## src/rtl/fifo_pkg.sv

```systemverilog
// fifo_pkg: shared FIFO defaults and Gray-code helper for the write domain
package fifo_pkg;
  localparam int DATA_WIDTH_DEF = 16;
  localparam int ADDR_SIZE_DEF = 6;
  localparam int FIFO_DEPTH = 2 ** ADDR_SIZE_DEF;
  localparam int AFULL_THRESH_DEF = 56;
  localparam int DROP_CNT_W_DEF = 16;
  function automatic logic [ADDR_SIZE_DEF:0] gray2bin_f(input logic [ADDR_SIZE_DEF:0] g);
    logic [ADDR_SIZE_DEF:0] b;
    b = '0;
    for (int i = 0; i <= ADDR_SIZE_DEF; i++) b[i] = ^(g >> i);
    return b;
  endfunction
endpackage

```

## src/rtl/gray2bin.sv

```systemverilog
// gray2bin: combinational Gray-to-binary pointer conversion
module gray2bin import fifo_pkg::*; #(
  parameter int WIDTH = ADDR_SIZE_DEF + 1
) (
  input  logic [WIDTH-1:0] gray,
  output logic [WIDTH-1:0] bin
);
  for (genvar i = 0; i < WIDTH; i++) begin : g_bit
    assign bin[i] = ^gray[WIDTH-1:i];
  end
endmodule

```

## src/rtl/fifo_wr_ingress.sv

```systemverilog
// fifo_wr_ingress: skid-buffered write ingress with fill level and drop statistics
module fifo_wr_ingress import fifo_pkg::*; #(
  parameter int DATA_WIDTH = DATA_WIDTH_DEF,
  parameter int ADDR_SIZE = ADDR_SIZE_DEF,
  parameter int AFULL_THRESH = AFULL_THRESH_DEF,
  parameter int DROP_CNT_W = DROP_CNT_W_DEF
) (
  input  logic                  wclk,
  input  logic                  wrst_n,
  input  logic                  s_valid,
  output logic                  s_ready,
  input  logic [DATA_WIDTH-1:0] s_data,
  input  logic                  s_drop_en,
  input  logic                  clr_stats,
  output logic                  winc,
  output logic [DATA_WIDTH-1:0] wdata,
  input  logic                  wfull,
  input  logic [ADDR_SIZE:0]    wptr,
  input  logic [ADDR_SIZE:0]    wq2_rptr,
  output logic [ADDR_SIZE:0]    wlevel,
  output logic                  walmost_full,
  output logic [DROP_CNT_W-1:0] drop_cnt,
  output logic                  overflow_sticky
);
  localparam int PW = ADDR_SIZE + 1;
  logic                  out_valid, skid_valid;
  logic [DATA_WIDTH-1:0] out_data, skid_data;
  logic                  xfer, acc, drop, out_free;
  logic [PW-1:0]         wbin, rbin, level_n;
  gray2bin #(.WIDTH(PW)) u_wbin (.gray(wptr), .bin(wbin));
  gray2bin #(.WIDTH(PW)) u_rbin (.gray(wq2_rptr), .bin(rbin));
  assign winc     = out_valid;
  assign wdata    = out_data;
  assign xfer     = out_valid & ~wfull;
  assign out_free = ~out_valid | xfer;
  assign s_ready  = s_drop_en | ~skid_valid;
  assign acc      = s_valid & ~skid_valid;
  assign drop     = s_drop_en & s_valid & skid_valid;
  assign level_n  = wbin - rbin;
  // output register: skid drains first to keep order, else a new sample, else it empties
  always_ff @(posedge wclk or negedge wrst_n)
    if (!wrst_n) begin
      out_valid <= 1'b0;
      out_data  <= '0;
    end else if (xfer & skid_valid) begin
      out_valid <= 1'b1;
      out_data  <= skid_data;
    end else if (acc & out_free) begin
      out_valid <= 1'b1;
      out_data  <= s_data;
    end else if (xfer) begin
      out_valid <= 1'b0;
    end
  // skid register catches a sample when the output register stays occupied
  always_ff @(posedge wclk or negedge wrst_n)
    if (!wrst_n) begin
      skid_valid <= 1'b0;
      skid_data  <= '0;
    end else if (acc & ~out_free) begin
      skid_valid <= 1'b1;
      skid_data  <= s_data;
    end else if (xfer) begin
      skid_valid <= 1'b0;
    end
  // pessimistic fill level from the synchronised pointers, modular subtract handles wrap
  always_ff @(posedge wclk or negedge wrst_n)
    if (!wrst_n) begin
      wlevel       <= '0;
      walmost_full <= 1'b0;
    end else begin
      wlevel       <= level_n;
      walmost_full <= level_n >= PW'(AFULL_THRESH);
    end
  // drop statistics: clear wins over increment but still counts a same-cycle drop
  always_ff @(posedge wclk or negedge wrst_n)
    if (!wrst_n) begin
      drop_cnt        <= '0;
      overflow_sticky <= 1'b0;
    end else if (clr_stats) begin
      drop_cnt        <= DROP_CNT_W'(drop);
      overflow_sticky <= drop;
    end else if (drop) begin
      drop_cnt        <= (&drop_cnt) ? drop_cnt : drop_cnt + 1'b1;
      overflow_sticky <= 1'b1;
    end
endmodule

```

## config.mk

```make
export PLATFORM = asap7
export DESIGN_NAME = fifo_wr_ingress
export DESIGN_NICKNAME = d
export VERILOG_FILES = /design/src/rtl/fifo_pkg.sv /design/src/rtl/gray2bin.sv /design/src/rtl/fifo_wr_ingress.sv
export SDC_FILE = /design/constraint.sdc
export NUM_CORES = 1
export LEC_CHECK = 0
export BUFFER_PORTS_ARGS = -buffer_cell BUFx2_ASAP7_75t_R
export CAP_MARGIN = 5
export CORE_ASPECT_RATIO = 1.4
export CORE_MARGIN = 1.5
export CORE_UTILIZATION = 45
export CORNER = TC
export DETAILED_ROUTE_END_ITERATION = 16
export HOLD_SLACK_MARGIN = 12.0
export PLACE_DENSITY = 0.69
export SETUP_SLACK_MARGIN = 10.0
export SLEW_MARGIN = 15
export SYNTH_ARGS = -nofsm -noshare
export SYNTH_HDL_FRONTEND = slang
export SYNTH_HIERARCHICAL = 1
export SYNTH_MINIMUM_KEEP_SIZE = 0
export SYNTH_SLANG_ARGS = --single-unit
export TNS_END_PERCENT = 5
```

## constraint.sdc

```tcl
# times in ps, capacitances in fF
create_clock -name wclk -period 380 [get_ports wclk]
set_input_delay 19 -clock wclk [delete_from_list [all_inputs] [get_ports wclk]]
set_output_delay 19 -clock wclk [all_outputs]
set_load 0.5 [all_outputs]
```

==> results of run 1 <==
worst register-to-register path, stage delays in order (launching register included):
cell         delay, ps
DFFASRHQNx1         68
OR5x2               73
OR4x2               59
OAI22x1             59
AO21x1              32
AO32x2              29
Yosys cell counts (4+ instances only):
master | count | share of area [%]
AND2x2 | 5 | 0.88
AO21x1 | 34 | 6.0
AO32x1 | 5 | 1.2
AO32x2 | 8 | 2.1
AOI21x1 | 18 | 4.2
BUFx2 | 14 | 2.0
DFFASRHQNx1 | 59 | 45
INVx1 | 57 | 5.0
MAJx2 | 4 | 1.1
NAND2x1 | 28 | 4.9
NOR2x1 | 25 | 4.4
OA211x2 | 16 | 3.7
OA21x2 | 5 | 1.0
OR2x2 | 4 | 0.70
OR3x1 | 8 | 1.4
XNOR2x2 | 20 | 6.4
XOR2x2 | 8 | 2.6
per-stage QoR:
stage	cells	setup WS [ps]
finish	637	42.0
floorplan	406	34.5
detailed placement	565	11.0
global placement	565	19.8
global route	637	35.0
CTS	631	42.7
report_power, final:
part / switching, W / internal [W] / leakage, nW
logic: 0.000175 / 0.000204 / 32.0
registers: 0.0000497 / 0.000268 / 10.0
clock network: 0.0000668 / 0.0000947 / 2.63
registers in the layout, summed over array words and instances (netlist names):
| name | cells |
|---|---|
| overflow_sticky | 1 |
| drop_cnt | 16 |
| wlevel | 7 |
| wdata | 16 |
| walmost_full | 1 |
| skid_data | 16 |
| winc | 1 |
| skid_valid | 1 |
area by class of cell:
cell class,count,area share [%]
Clock buffer,14,2.84
Clock inverter,2,0.220
Inverter,59,4.03
Multi-Input combinational cell,213,35.6
Sequential cell,59,33.8
Tap cell,90,3.96
Tie cell,59,3.90
Timing Repair Buffer,141,15.7
layer usage:
layer | global-route usage [%] | vias to the layer above
M2 | 13.5 | 2084
M4 | 2.84 | 48
M7 | 0 | -
M6 | 0 | 0
M5 | 3.15 | 0
M3 | 14.9 | 175
M1 | - | 1476
final timing paths:
kind	startpoint	endpoint	depth (start not counted)	slack [ps]
min	s_data[10]	skid_data[10]	4	14
min in group asynchronous	wrst_n	wlevel[6]	5	27
max reg2reg	drop_cnt[0]	drop_cnt[2]	5	42
max	drop_cnt[0]	drop_cnt[2]	5	42
max in group asynchronous	wrst_n	wlevel[5]	5	283
min reg2reg	wdata[12]	wdata[12]	1	57
cell families (layout without fill, tap and decap cells):
kind of cell,after synthesis,count (layout)
AND/OR/NAND/NOR,81,81
adder cells (fa/ha/maj),5,5
buffers and inverters,75,216
AO/OA/AOI/OAI,97,97
XOR/XNOR,30,30
flip-flops,59,59
other,1,59
repair_timing:
item	in CTS	in global routing
hold buffers	50	6
setup buffers	0	0
gates resized for setup	0	0
hold endpoints to repair	77	5
==> key figures, run 1 <==
Outcome
  – Status: complete, no violations

Clocking
  – Clock tree sinks: 59
  – Clock transition at the registers of the reported paths: 20 ps
  – Clock buffer depth: 2
  – CTS tree: done
  – CTS Buf Count: 9
  – H-tree lvl count: 3
  – Root buffer cell: BUFx4
  – Later-pin clock latency in the skew report: 62 ps

Finish
  – Fillers: 632
  – Share of layout cells above drive strength 1: 43.1%
  – Most common cell after layout, fill and taps aside: BUFx2
  – Commonest cells after routing, fill and taps aside: BUFx2, DFFASRHQNx1, TIEHIx1
  – Fin util: 61.5%
  – Nets: 579
  – Antenna Diode Count: 0
  – FF+latch area: 22.4 sq um
  – Post-route cell area: 66.2 sq um
  – Area grow syn2layout: 32.7%
  – Footprint of the multi-input gates: 23.6 sq um

Power
  – P per Cell Area: 13,000 mW/mm^2
  – Maximum vdd drop: 3.01 mV
  – Final Power: 0.000859 W
  – P_leak: 44.7 nW

Routing
  – M3 wire len: 550 um
  – Iteration count of the initial detailed-routing pass: 3
  – Routed wl M4: 91 um
  – M2 wire length: 352 um
  – DRT antenna net count: 0
  – Routed WL: 1040 um
  – Highest metal used: M5
  – DRT iter0 DRCs: 59
  – Drt drc: 0
  – Vias per cell: 5.94
  – Average routed wire per standard cell: 1.64 um
  – Routed vias: 3,783

Setup path
  – CP Cell Sequence: OR5x2 > OR4x2 > OAI22x1 > AO21x1 > AO32x2
  – Max incr delay on CP: 73 ps
  – WP data required: 423 ps
  – Worst-path fanout max: 15
  – Critical path type: reg -> reg
  – Critical path's top delay family: simple AND/OR/NAND/NOR gates
  – Worst path buffer plus inverter count: 0
  – Critical path's slowest cell: OR5x2
  – Critical path startpoint category: register
  – CP endpoint kind: register
  – Worst EP arrival: 381 ps

Logic synthesis
  – Synthesized cell area: 49.9 sq um
  – Adder-cell share of the synthesized area: 1.46%
  – Area share of xor/xnor cells in the synthesized design: 9.70%
  – Mapped Avg Cell Area: 0.143 sq um
  – Register bit total from synthesis: 59
  – Largest family of logic cells by synthesized area: compound AO/OA/AOI/OAI gates
  – Synth async-reset ratio: 100%
  – Sequential area share after synthesis: 44.8%
  – Unique cell type count in the Yosys netlist: 38
  – Ys flop type: DFFASRHQNx1
  – Compound-Gate Fraction of Synth Area: 21.4%
  – Syn Inst Count: 348
  – Fraction of the mapped netlist area in simple logic gates: 14.7%
  – Ys Warns: 34

Global routing
  – First-pass GRT wire length: 1690 um
  – GRT overflow: 0
  – Global-route usage over all layers: 7.07%
  – Vias in the first global route: 3,662
  – Largest net degree at the start of global routing: 40

Timing
  – Final hold slack: 14.1 ps
  – TNS Setup: 0 ps
  – Slew Limit Fails: 0
  – Period utilization: 88.9%
  – Clock Skews: 4.20 ps
  – Pin slew with the least headroom to its limit: 180 ps
  – RSZ-0062 raised after global routing: false
  – Final setup fails: 0
  – Final Hold Fails: 0
  – Max frequency: 2960 MHz
  – Tmin final: 338 ps
  – Max-slew headroom: 43.7%

Floorplan
  – Die area: 184 sq um
  – I/O pins: 79
  – Die Y-Extent: 15.5 um
  – Die W: 11.9 um
  – # rows: 45
  – Starting Density: 46.4%
  – Core Area: 108 sq um

Min path
  – Worst Hold Class: in -> reg

Place
  – GPL Wtd Cong: 0.523
  – IO buf count: 78
  – Post-DP HPWL: 783 um
  – Post-DP Area: 60.1 sq um

Run
  – Max_cap viols: 0
(Power assumes the default switching activity.)
==> inputs of run 2 (changes only) <==
--- a/config.mk
+++ b/config.mk
@@ -8,7 +8,6 @@
 export BUFFER_PORTS_ARGS = -buffer_cell BUFx2_ASAP7_75t_R
 export CAP_MARGIN = 5
 export CORE_ASPECT_RATIO = 1.4
-export CORE_MARGIN = 1.5
 export CORE_UTILIZATION = 45
 export CORNER = TC
 export DETAILED_ROUTE_END_ITERATION = 16
==> run 2 against run 1 <==
  * Power is 1.8% lower
  * Core utilization increased by 0.31 points
  * Final cell count up 0.31%
  * Count of clock-buffer cells in the layout fell by 2
  * Global-route usage rose by 0.74 points
  * Critical path depth is the same
  * Worst setup slack worse by 2.4 ps
  * Clock skew down 0.70 ps
  * Via count increased by 0.98%
  * Sequential cell count did not move
  * Critical path type unchanged
  * Largest power group unchanged
==> key figures, run 2 (synthesis gave the netlist of run 1 again) <==
Min path
  – Hold depth: 4 (unchanged)
  – Hold Crit Start: s_data[5] (was s_data[10])
  – Hold EP: skid_data[5] (was skid_data[10])
  – Worst Hold Class: in -> reg (unchanged)

Finish
  – Most common cell after layout, fill and taps aside: BUFx2 (unchanged)
  – Antenna Diode Count: 0 (unchanged)
  – Post-route cell area: 66.6 sq um (was 66.2 sq um)
  – Finished Layout Cells: 639 (was 637)
  – Fillers: 592 (was 632)
  – Area grow syn2layout: 33.4% (was 32.7%)
  – Nets: 582 (was 579)
  – Share of layout cells above drive strength 1: 43.4% (was 43.1%)
  – Commonest cells after routing, fill and taps aside: BUFx2, DFFASRHQNx1, TIEHIx1 (unchanged)
  – Fin util: 61.9% (was 61.5%)

Clocking
  – Resized cells post-CTS: 0 (unchanged)
  – CTS Buf Count: 9 (unchanged)
  – Clock transition at the registers of the reported paths: 21 ps (was 20 ps)
  – CTS tree: done (unchanged)
  – Clock tree sinks: 59 (unchanged)
  – Root buffer cell: BUFx4 (unchanged)
  – Clock buffer depth: 2 (unchanged)
  – H-tree lvl count: 3 (unchanged)
  – Later-pin clock latency in the skew report: 61 ps (was 62 ps)

Setup path
  – Max incr delay on CP: 75 ps (was 73 ps)
  – Critical path startpoint category: register (unchanged)
  – CP Cell Sequence: OR5x2 > OR4x2 > OAI22x1 > AO21x1 > AO32x2 (unchanged)
  – Worst path buffer plus inverter count: 0 (unchanged)
  – Reg2Reg Depth: 5 (unchanged)
  – CP endpoint kind: register (unchanged)
  – Worst-path fanout max: 15 (unchanged)
  – Critical path type: reg -> reg (unchanged)
  – WP data required: 423 ps (about the same)
  – R2R Path End: drop_cnt[7] (was drop_cnt[2])
  – Worst EP arrival: 383 ps (was 381 ps)
  – Critical path's slowest cell: DFFASRHQNx1 (was OR5x2)
  – Reg2reg setup slack: 40 ps (was 42 ps)
  – Critical path's top delay family: simple AND/OR/NAND/NOR gates (unchanged)
  – Reg2Reg Launch Point: drop_cnt[1] (was drop_cnt[0])

Timing
  – TNS Setup: 0 ps (unchanged)
  – Pin slew with the least headroom to its limit: 183 ps (was 180 ps)
  – Slew Limit Fails: 0 (unchanged)
  – Final hold slack: 14.6 ps (was 14.1 ps)
  – Max-slew headroom: 42.9% (was 43.7%)
  – RSZ-0062 raised after global routing: false (unchanged)
  – Period utilization: 89.6% (was 88.9%)
  – Tmin final: 340 ps (was 338 ps)
  – Max frequency: 2940 MHz (was 2960 MHz)
  – Final setup fails: 0 (unchanged)
  – Clock Skews: 3.50 ps (was 4.20 ps)
  – Final Hold Fails: 0 (unchanged)

Global routing
  – Global route hottest layer: M3 (unchanged)
  – Vias in the first global route: 3,744 (was 3,662)
  – Largest net degree at the start of global routing: 57 (was 40)
  – Global-route usage over all layers: 7.81% (was 7.07%)
  – First-pass GRT wire length: 1620 um (was 1690 um)
  – M4 Track Usage GR: 3.04% (was 2.84%)
  – GRT overflow: 0 (unchanged)
  – M3 Use GR: 17.0% (was 14.9%)
  – M2 usage: 14.7% (was 13.5%)

Floorplan
  – Die area: 158 sq um (was 184 sq um)
  – Starting Density: 46.4% (unchanged)
  – Core Area: 108 sq um (unchanged)
  – I/O pins: 79 (unchanged)
  – Die W: 10.9 um (was 11.9 um)
  – # rows: 45 (unchanged)
  – Die Y-Extent: 14.5 um (was 15.5 um)

Routing
  – Routed vias: 3,820 (was 3,783)
  – Vias per cell: 5.98 (was 5.94)
  – Drt drc: 0 (unchanged)
  – Average routed wire per standard cell: 1.55 um (was 1.64 um)
  – DRT iter0 DRCs: 74 (was 59)
  – M3 wire len: 529 um (was 550 um)
  – M2 wire length: 337 um (was 352 um)
  – Routed wl M4: 79 um (was 91 um)
  – Routed WL: 988 um (was 1040 um)
  – Iteration count of the initial detailed-routing pass: 3 (unchanged)
  – DRT antenna net count: 0 (unchanged)

Outcome
  – Status: complete, no violations (unchanged)

Power
  – P per Cell Area: 12,700 mW/mm^2 (was 13,000 mW/mm^2)
  – P_leak: 45.1 nW (was 44.7 nW)
  – Maximum vdd drop: 3.17 mV (was 3.01 mV)

Run
  – Max_cap viols: 0 (unchanged)

Place
  – DP Cell Count: 563 (was 565)
  – Post-DP HPWL: 684 um (was 783 um)
  – GPL Wtd Cong: 0.515 (was 0.523)
  – IO buf count: 78 (unchanged)
  – Post-DP Area: 59.9 sq um (was 60.1 sq um)
-- run 2: cell types whose count changed in the layout (fill, tap and decap cells not counted), sizes merged --
cell	before	now
INV	61	62
BUF	155	156
-- run 2: routing by layer --
| layer | up-vias | share of wire, % |
|---|---|---|
| M7 | - | 0 |
| M6 | 0 | 0 |
| M5 | 0 | 4.3 |
| M4 | 46 | 8.0 |
| M3 | 198 | 54 |
| M2 | 2095 | 34 |
| M1 | 1481 | - |
-- run 2: final cells by class --
class,count,area (sq um),area share (%)
inverters,59,2.67,4.01
repair buffers,144,11.0,16.5
flip-flops and latches,59,22.4,33.6
clock inverters,3,0.233,0.350
well taps,90,2.62,3.94
clock buffers,12,1.50,2.26
multi-input cells,213,23.6,35.4
tie cells,59,2.58,3.88
-- run 2: worst max-delay path by stage --
stage                        end  cells after the start         from
detailed placement  walmost_full                     12  wq2_rptr[6]
global placement    walmost_full                     13      wptr[6]
finish               drop_cnt[7]                      5  drop_cnt[1]
CTS                  drop_cnt[7]                      5  drop_cnt[1]
floorplan           walmost_full                     12      wptr[6]
global route         drop_cnt[7]                      5  drop_cnt[1]
-- run 2: repair_timing --
item,4_1_cts,5_1_grt
setup buffers,0,0
hold buffers,48,11
endpoints found under the hold margin,57,42
-- run 2: worst reg2reg max path: cells and delay by family (launching register included) --
| family | cells | stage delay [ps] |
|---|---|---|
| compound gates | 3 | 119 |
| simple gates | 2 | 129 |
| flops | 1 | 75 |
-- run 2: power by group --
group          internal (W)  switching (W)  total [W]
Combinational      0.000207       0.000173   0.000381
Clock             0.0000764      0.0000685   0.000145
Sequential         0.000268      0.0000498   0.000317
-- run 2: per-stage QoR --
stage,worst slack [ps],total power (W)
floorplan,34.5,0.000595
global placement,14.4,0.000675
detailed placement,7.17,0.000680
CTS,41.8,0.000843
global route,32.0,0.000878
finish,39.6,0.000843
==> inputs of run 3 (changes only) <==
==> constraint.sdc (replaced) <==
# times in ps, capacitances in fF
create_clock -name wclk -period 420 [get_ports wclk]
set_input_delay 21 -clock wclk [delete_from_list [all_inputs] [get_ports wclk]]
set_output_delay 21 -clock wclk [all_outputs]
set_load 0.5 [all_outputs]
==> run 3 against run 2 <==
  * Worst setup slack improved by 26 ps
  * Sequential cell count is the same
  * Core utilization shrank 1.4 points
  * Count of clock-buffer cells in the layout is 2 higher
  * Critical endpoint is now drop_cnt[8]
  * Largest power group unchanged
==> key figures, run 3 (synthesis gave the netlist of run 1 again) <==
Timing
  – Period utilization: 84.3% (was 89.6%)
  – Max-slew headroom: 42.7% (was 42.9%)
  – RSZ-0062 raised after global routing: false (unchanged)
  – TNS Setup: 0 ps (unchanged)
  – Clock Skews: 4.49 ps (was 3.50 ps)
  – Final Hold Fails: 0 (unchanged)
  – Slew Limit Fails: 0 (unchanged)
  – Final hold slack: 14.1 ps (was 14.6 ps)
  – Max frequency: 2820 MHz (was 2940 MHz)
  – Tmin final: 354 ps (was 340 ps)
  – Final setup fails: 0 (unchanged)
  – Pin slew with the least headroom to its limit: 183 ps (about the same)

Power
  – Maximum vdd drop: 2.86 mV (was 3.17 mV)
  – P per Cell Area: 11,600 mW/mm^2 (was 12,700 mW/mm^2)
  – P_leak: 43.2 nW (was 45.1 nW)

Setup path
  – CP Cell Sequence: OR5x2 > OR4x2 > OAI22x1 > AO21x1 > AO32x2 (unchanged)
  – Crit path launch: drop_cnt[0] (was drop_cnt[1])
  – Critical path startpoint category: register (unchanged)
  – Worst-path fanout max: 15 (unchanged)
  – WP data required: 463 ps (was 423 ps)
  – Worst EP arrival: 397 ps (was 383 ps)
  – Critical path's slowest cell: DFFASRHQNx1 (unchanged)
  – Reg2reg setup slack: 66 ps (was 40 ps)
  – Critical path type: reg -> reg (unchanged)
  – Reg2Reg Launch Point: drop_cnt[0] (was drop_cnt[1])
  – CP endpoint kind: register (unchanged)
  – Reg2Reg Depth: 5 (unchanged)
  – Max incr delay on CP: 77 ps (was 75 ps)
  – Worst setup path endpoint: drop_cnt[8] (was drop_cnt[7])
  – R2R Path End: drop_cnt[8] (was drop_cnt[7])

Clocking
  – Later-pin clock latency in the skew report: 62 ps (was 61 ps)
  – CTS tree: done (unchanged)
  – Clock tree sinks: 59 (unchanged)
  – Post-CTS setup buffers: 0 (unchanged)
  – Clock buffer depth: 2 (unchanged)
  – CTS Buf Count: 9 (unchanged)
  – H-tree lvl count: 3 (unchanged)
  – Root buffer cell: BUFx4 (unchanged)
  – Clock transition at the registers of the reported paths: 21 ps (about the same)

Min path
  – Worst Hold Class: in -> reg (unchanged)
  – Hold Crit Start: s_data[7] (was s_data[5])

Finish
  – Area grow syn2layout: 30.3% (was 33.4%)
  – Most common cell after layout, fill and taps aside: BUFx2 (unchanged)
  – Fin util: 60.4% (was 61.9%)
  – Nets: 566 (was 582)
  – Antenna Diode Count: 0 (unchanged)
  – Commonest cells after routing, fill and taps aside: BUFx2, DFFASRHQNx1, TIEHIx1 (unchanged)
  – Share of layout cells above drive strength 1: 41.8% (was 43.4%)
  – Post-route cell area: 65.0 sq um (was 66.6 sq um)

Place
  – Post-DP HPWL: 700 um (was 684 um)
  – IO buf count: 78 (unchanged)
  – Post-DP Area: 59.8 sq um (was 59.9 sq um)
  – GPL Wtd Cong: 0.521 (was 0.515)

Floorplan
  – # rows: 45 (unchanged)
  – Die area: 158 sq um (unchanged)
  – Starting Density: 46.4% (unchanged)
  – Core Area: 108 sq um (unchanged)
  – I/O pins: 79 (unchanged)
  – Die Y-Extent: 14.5 um (unchanged)
  – Die W: 10.9 um (unchanged)

Routing
  – DRT antenna net count: 0 (unchanged)
  – Average routed wire per standard cell: 1.57 um (was 1.55 um)
  – Iteration count of the initial detailed-routing pass: 3 (unchanged)
  – Routed vias: 3,768 (was 3,820)
  – Vias per cell: 6.04 (was 5.98)
  – Drt drc: 0 (unchanged)
  – DRT iter0 DRCs: 134 (was 74)
  – Routed WL: 982 um (was 988 um)

Global routing
  – GRT overflow: 0 (unchanged)
  – First-pass GRT wire length: 1660 um (was 1620 um)
  – Vias in the first global route: 3,835 (was 3,744)
  – Largest net degree at the start of global routing: 33 (was 57)
  – Global-route usage over all layers: 7.98% (was 7.81%)

Outcome
  – Status: complete, no violations (unchanged)

Run
  – Max_cap viols: 0 (unchanged)
[run 3: cell types whose count changed in the layout (fill, tap and decap cells not counted), sizes merged]
cell,delta
BUF,-14
INV,-1
[run 3: timing repair]
action	CTS	global route
endpoints found under the hold margin	78	3
gates resized for setup	0	0
hold buffers	44	3
[run 3: critical path, delay by kind of cell, from the launching register on]
kind / cells / cell delay [ps]
compound gates: 3 / 119
flops: 1 / 77
simple gates: 2 / 134
[run 3: layout make-up]
| type | count | area (sq um) |
|---|---|---|
| fillers | 585 | 42.6 |
| multi-input cells | 213 | 23.6 |
| flip-flops and latches | 59 | 22.4 |
| repair buffers | 128 | 9.37 |
| inverters | 59 | 2.67 |
| well taps | 90 | 2.62 |
| tie cells | 59 | 2.58 |
| clock buffers | 14 | 1.68 |
| clock inverters | 2 | 0.175 |
[run 3: per-stage QoR]
step                      setup slack, ps  total power [W]  std cells
after global routing                 58.8         0.000784        624
after global placement               45.3         0.000608        561
after CTS                            71.6         0.000757        621
after detailed placement             37.6         0.000614        561
final                                65.9         0.000754        624
after floorplan                      72.5         0.000538        406
[run 3: metal layers]
layer  wire length (um)  track usage (%)  share of wire [%]  vias to the layer above
M3                  520             17.3                 53                      228
M1                    -                -                  -                     1451
M7                    0                0                  0                        -
M6                    0                0                  0                        0
M5                   43             3.39                4.4                        2
M2                  335             15.5                 34                     2041
M4                   82             2.51                8.4                       46
[run 3: how the worst min path moves through the flow]
stage                               to  depth (start not counted)
after floorplan            drop_cnt[0]                          0
after global routing      skid_data[4]                          4
after CTS                 skid_data[7]                          4
after global placement    drop_cnt[15]                          2
after detailed placement  drop_cnt[15]                          2
final                     skid_data[7]                          4
[run 3: power by group]
part,total (W),internal (W),leakage [nW],switching (W)
Clock,0.000137,0.0000751,2.34,0.0000620
Sequential,0.000287,0.000242,10.0,0.0000450
Combinational,0.000329,0.000176,30.9,0.000153
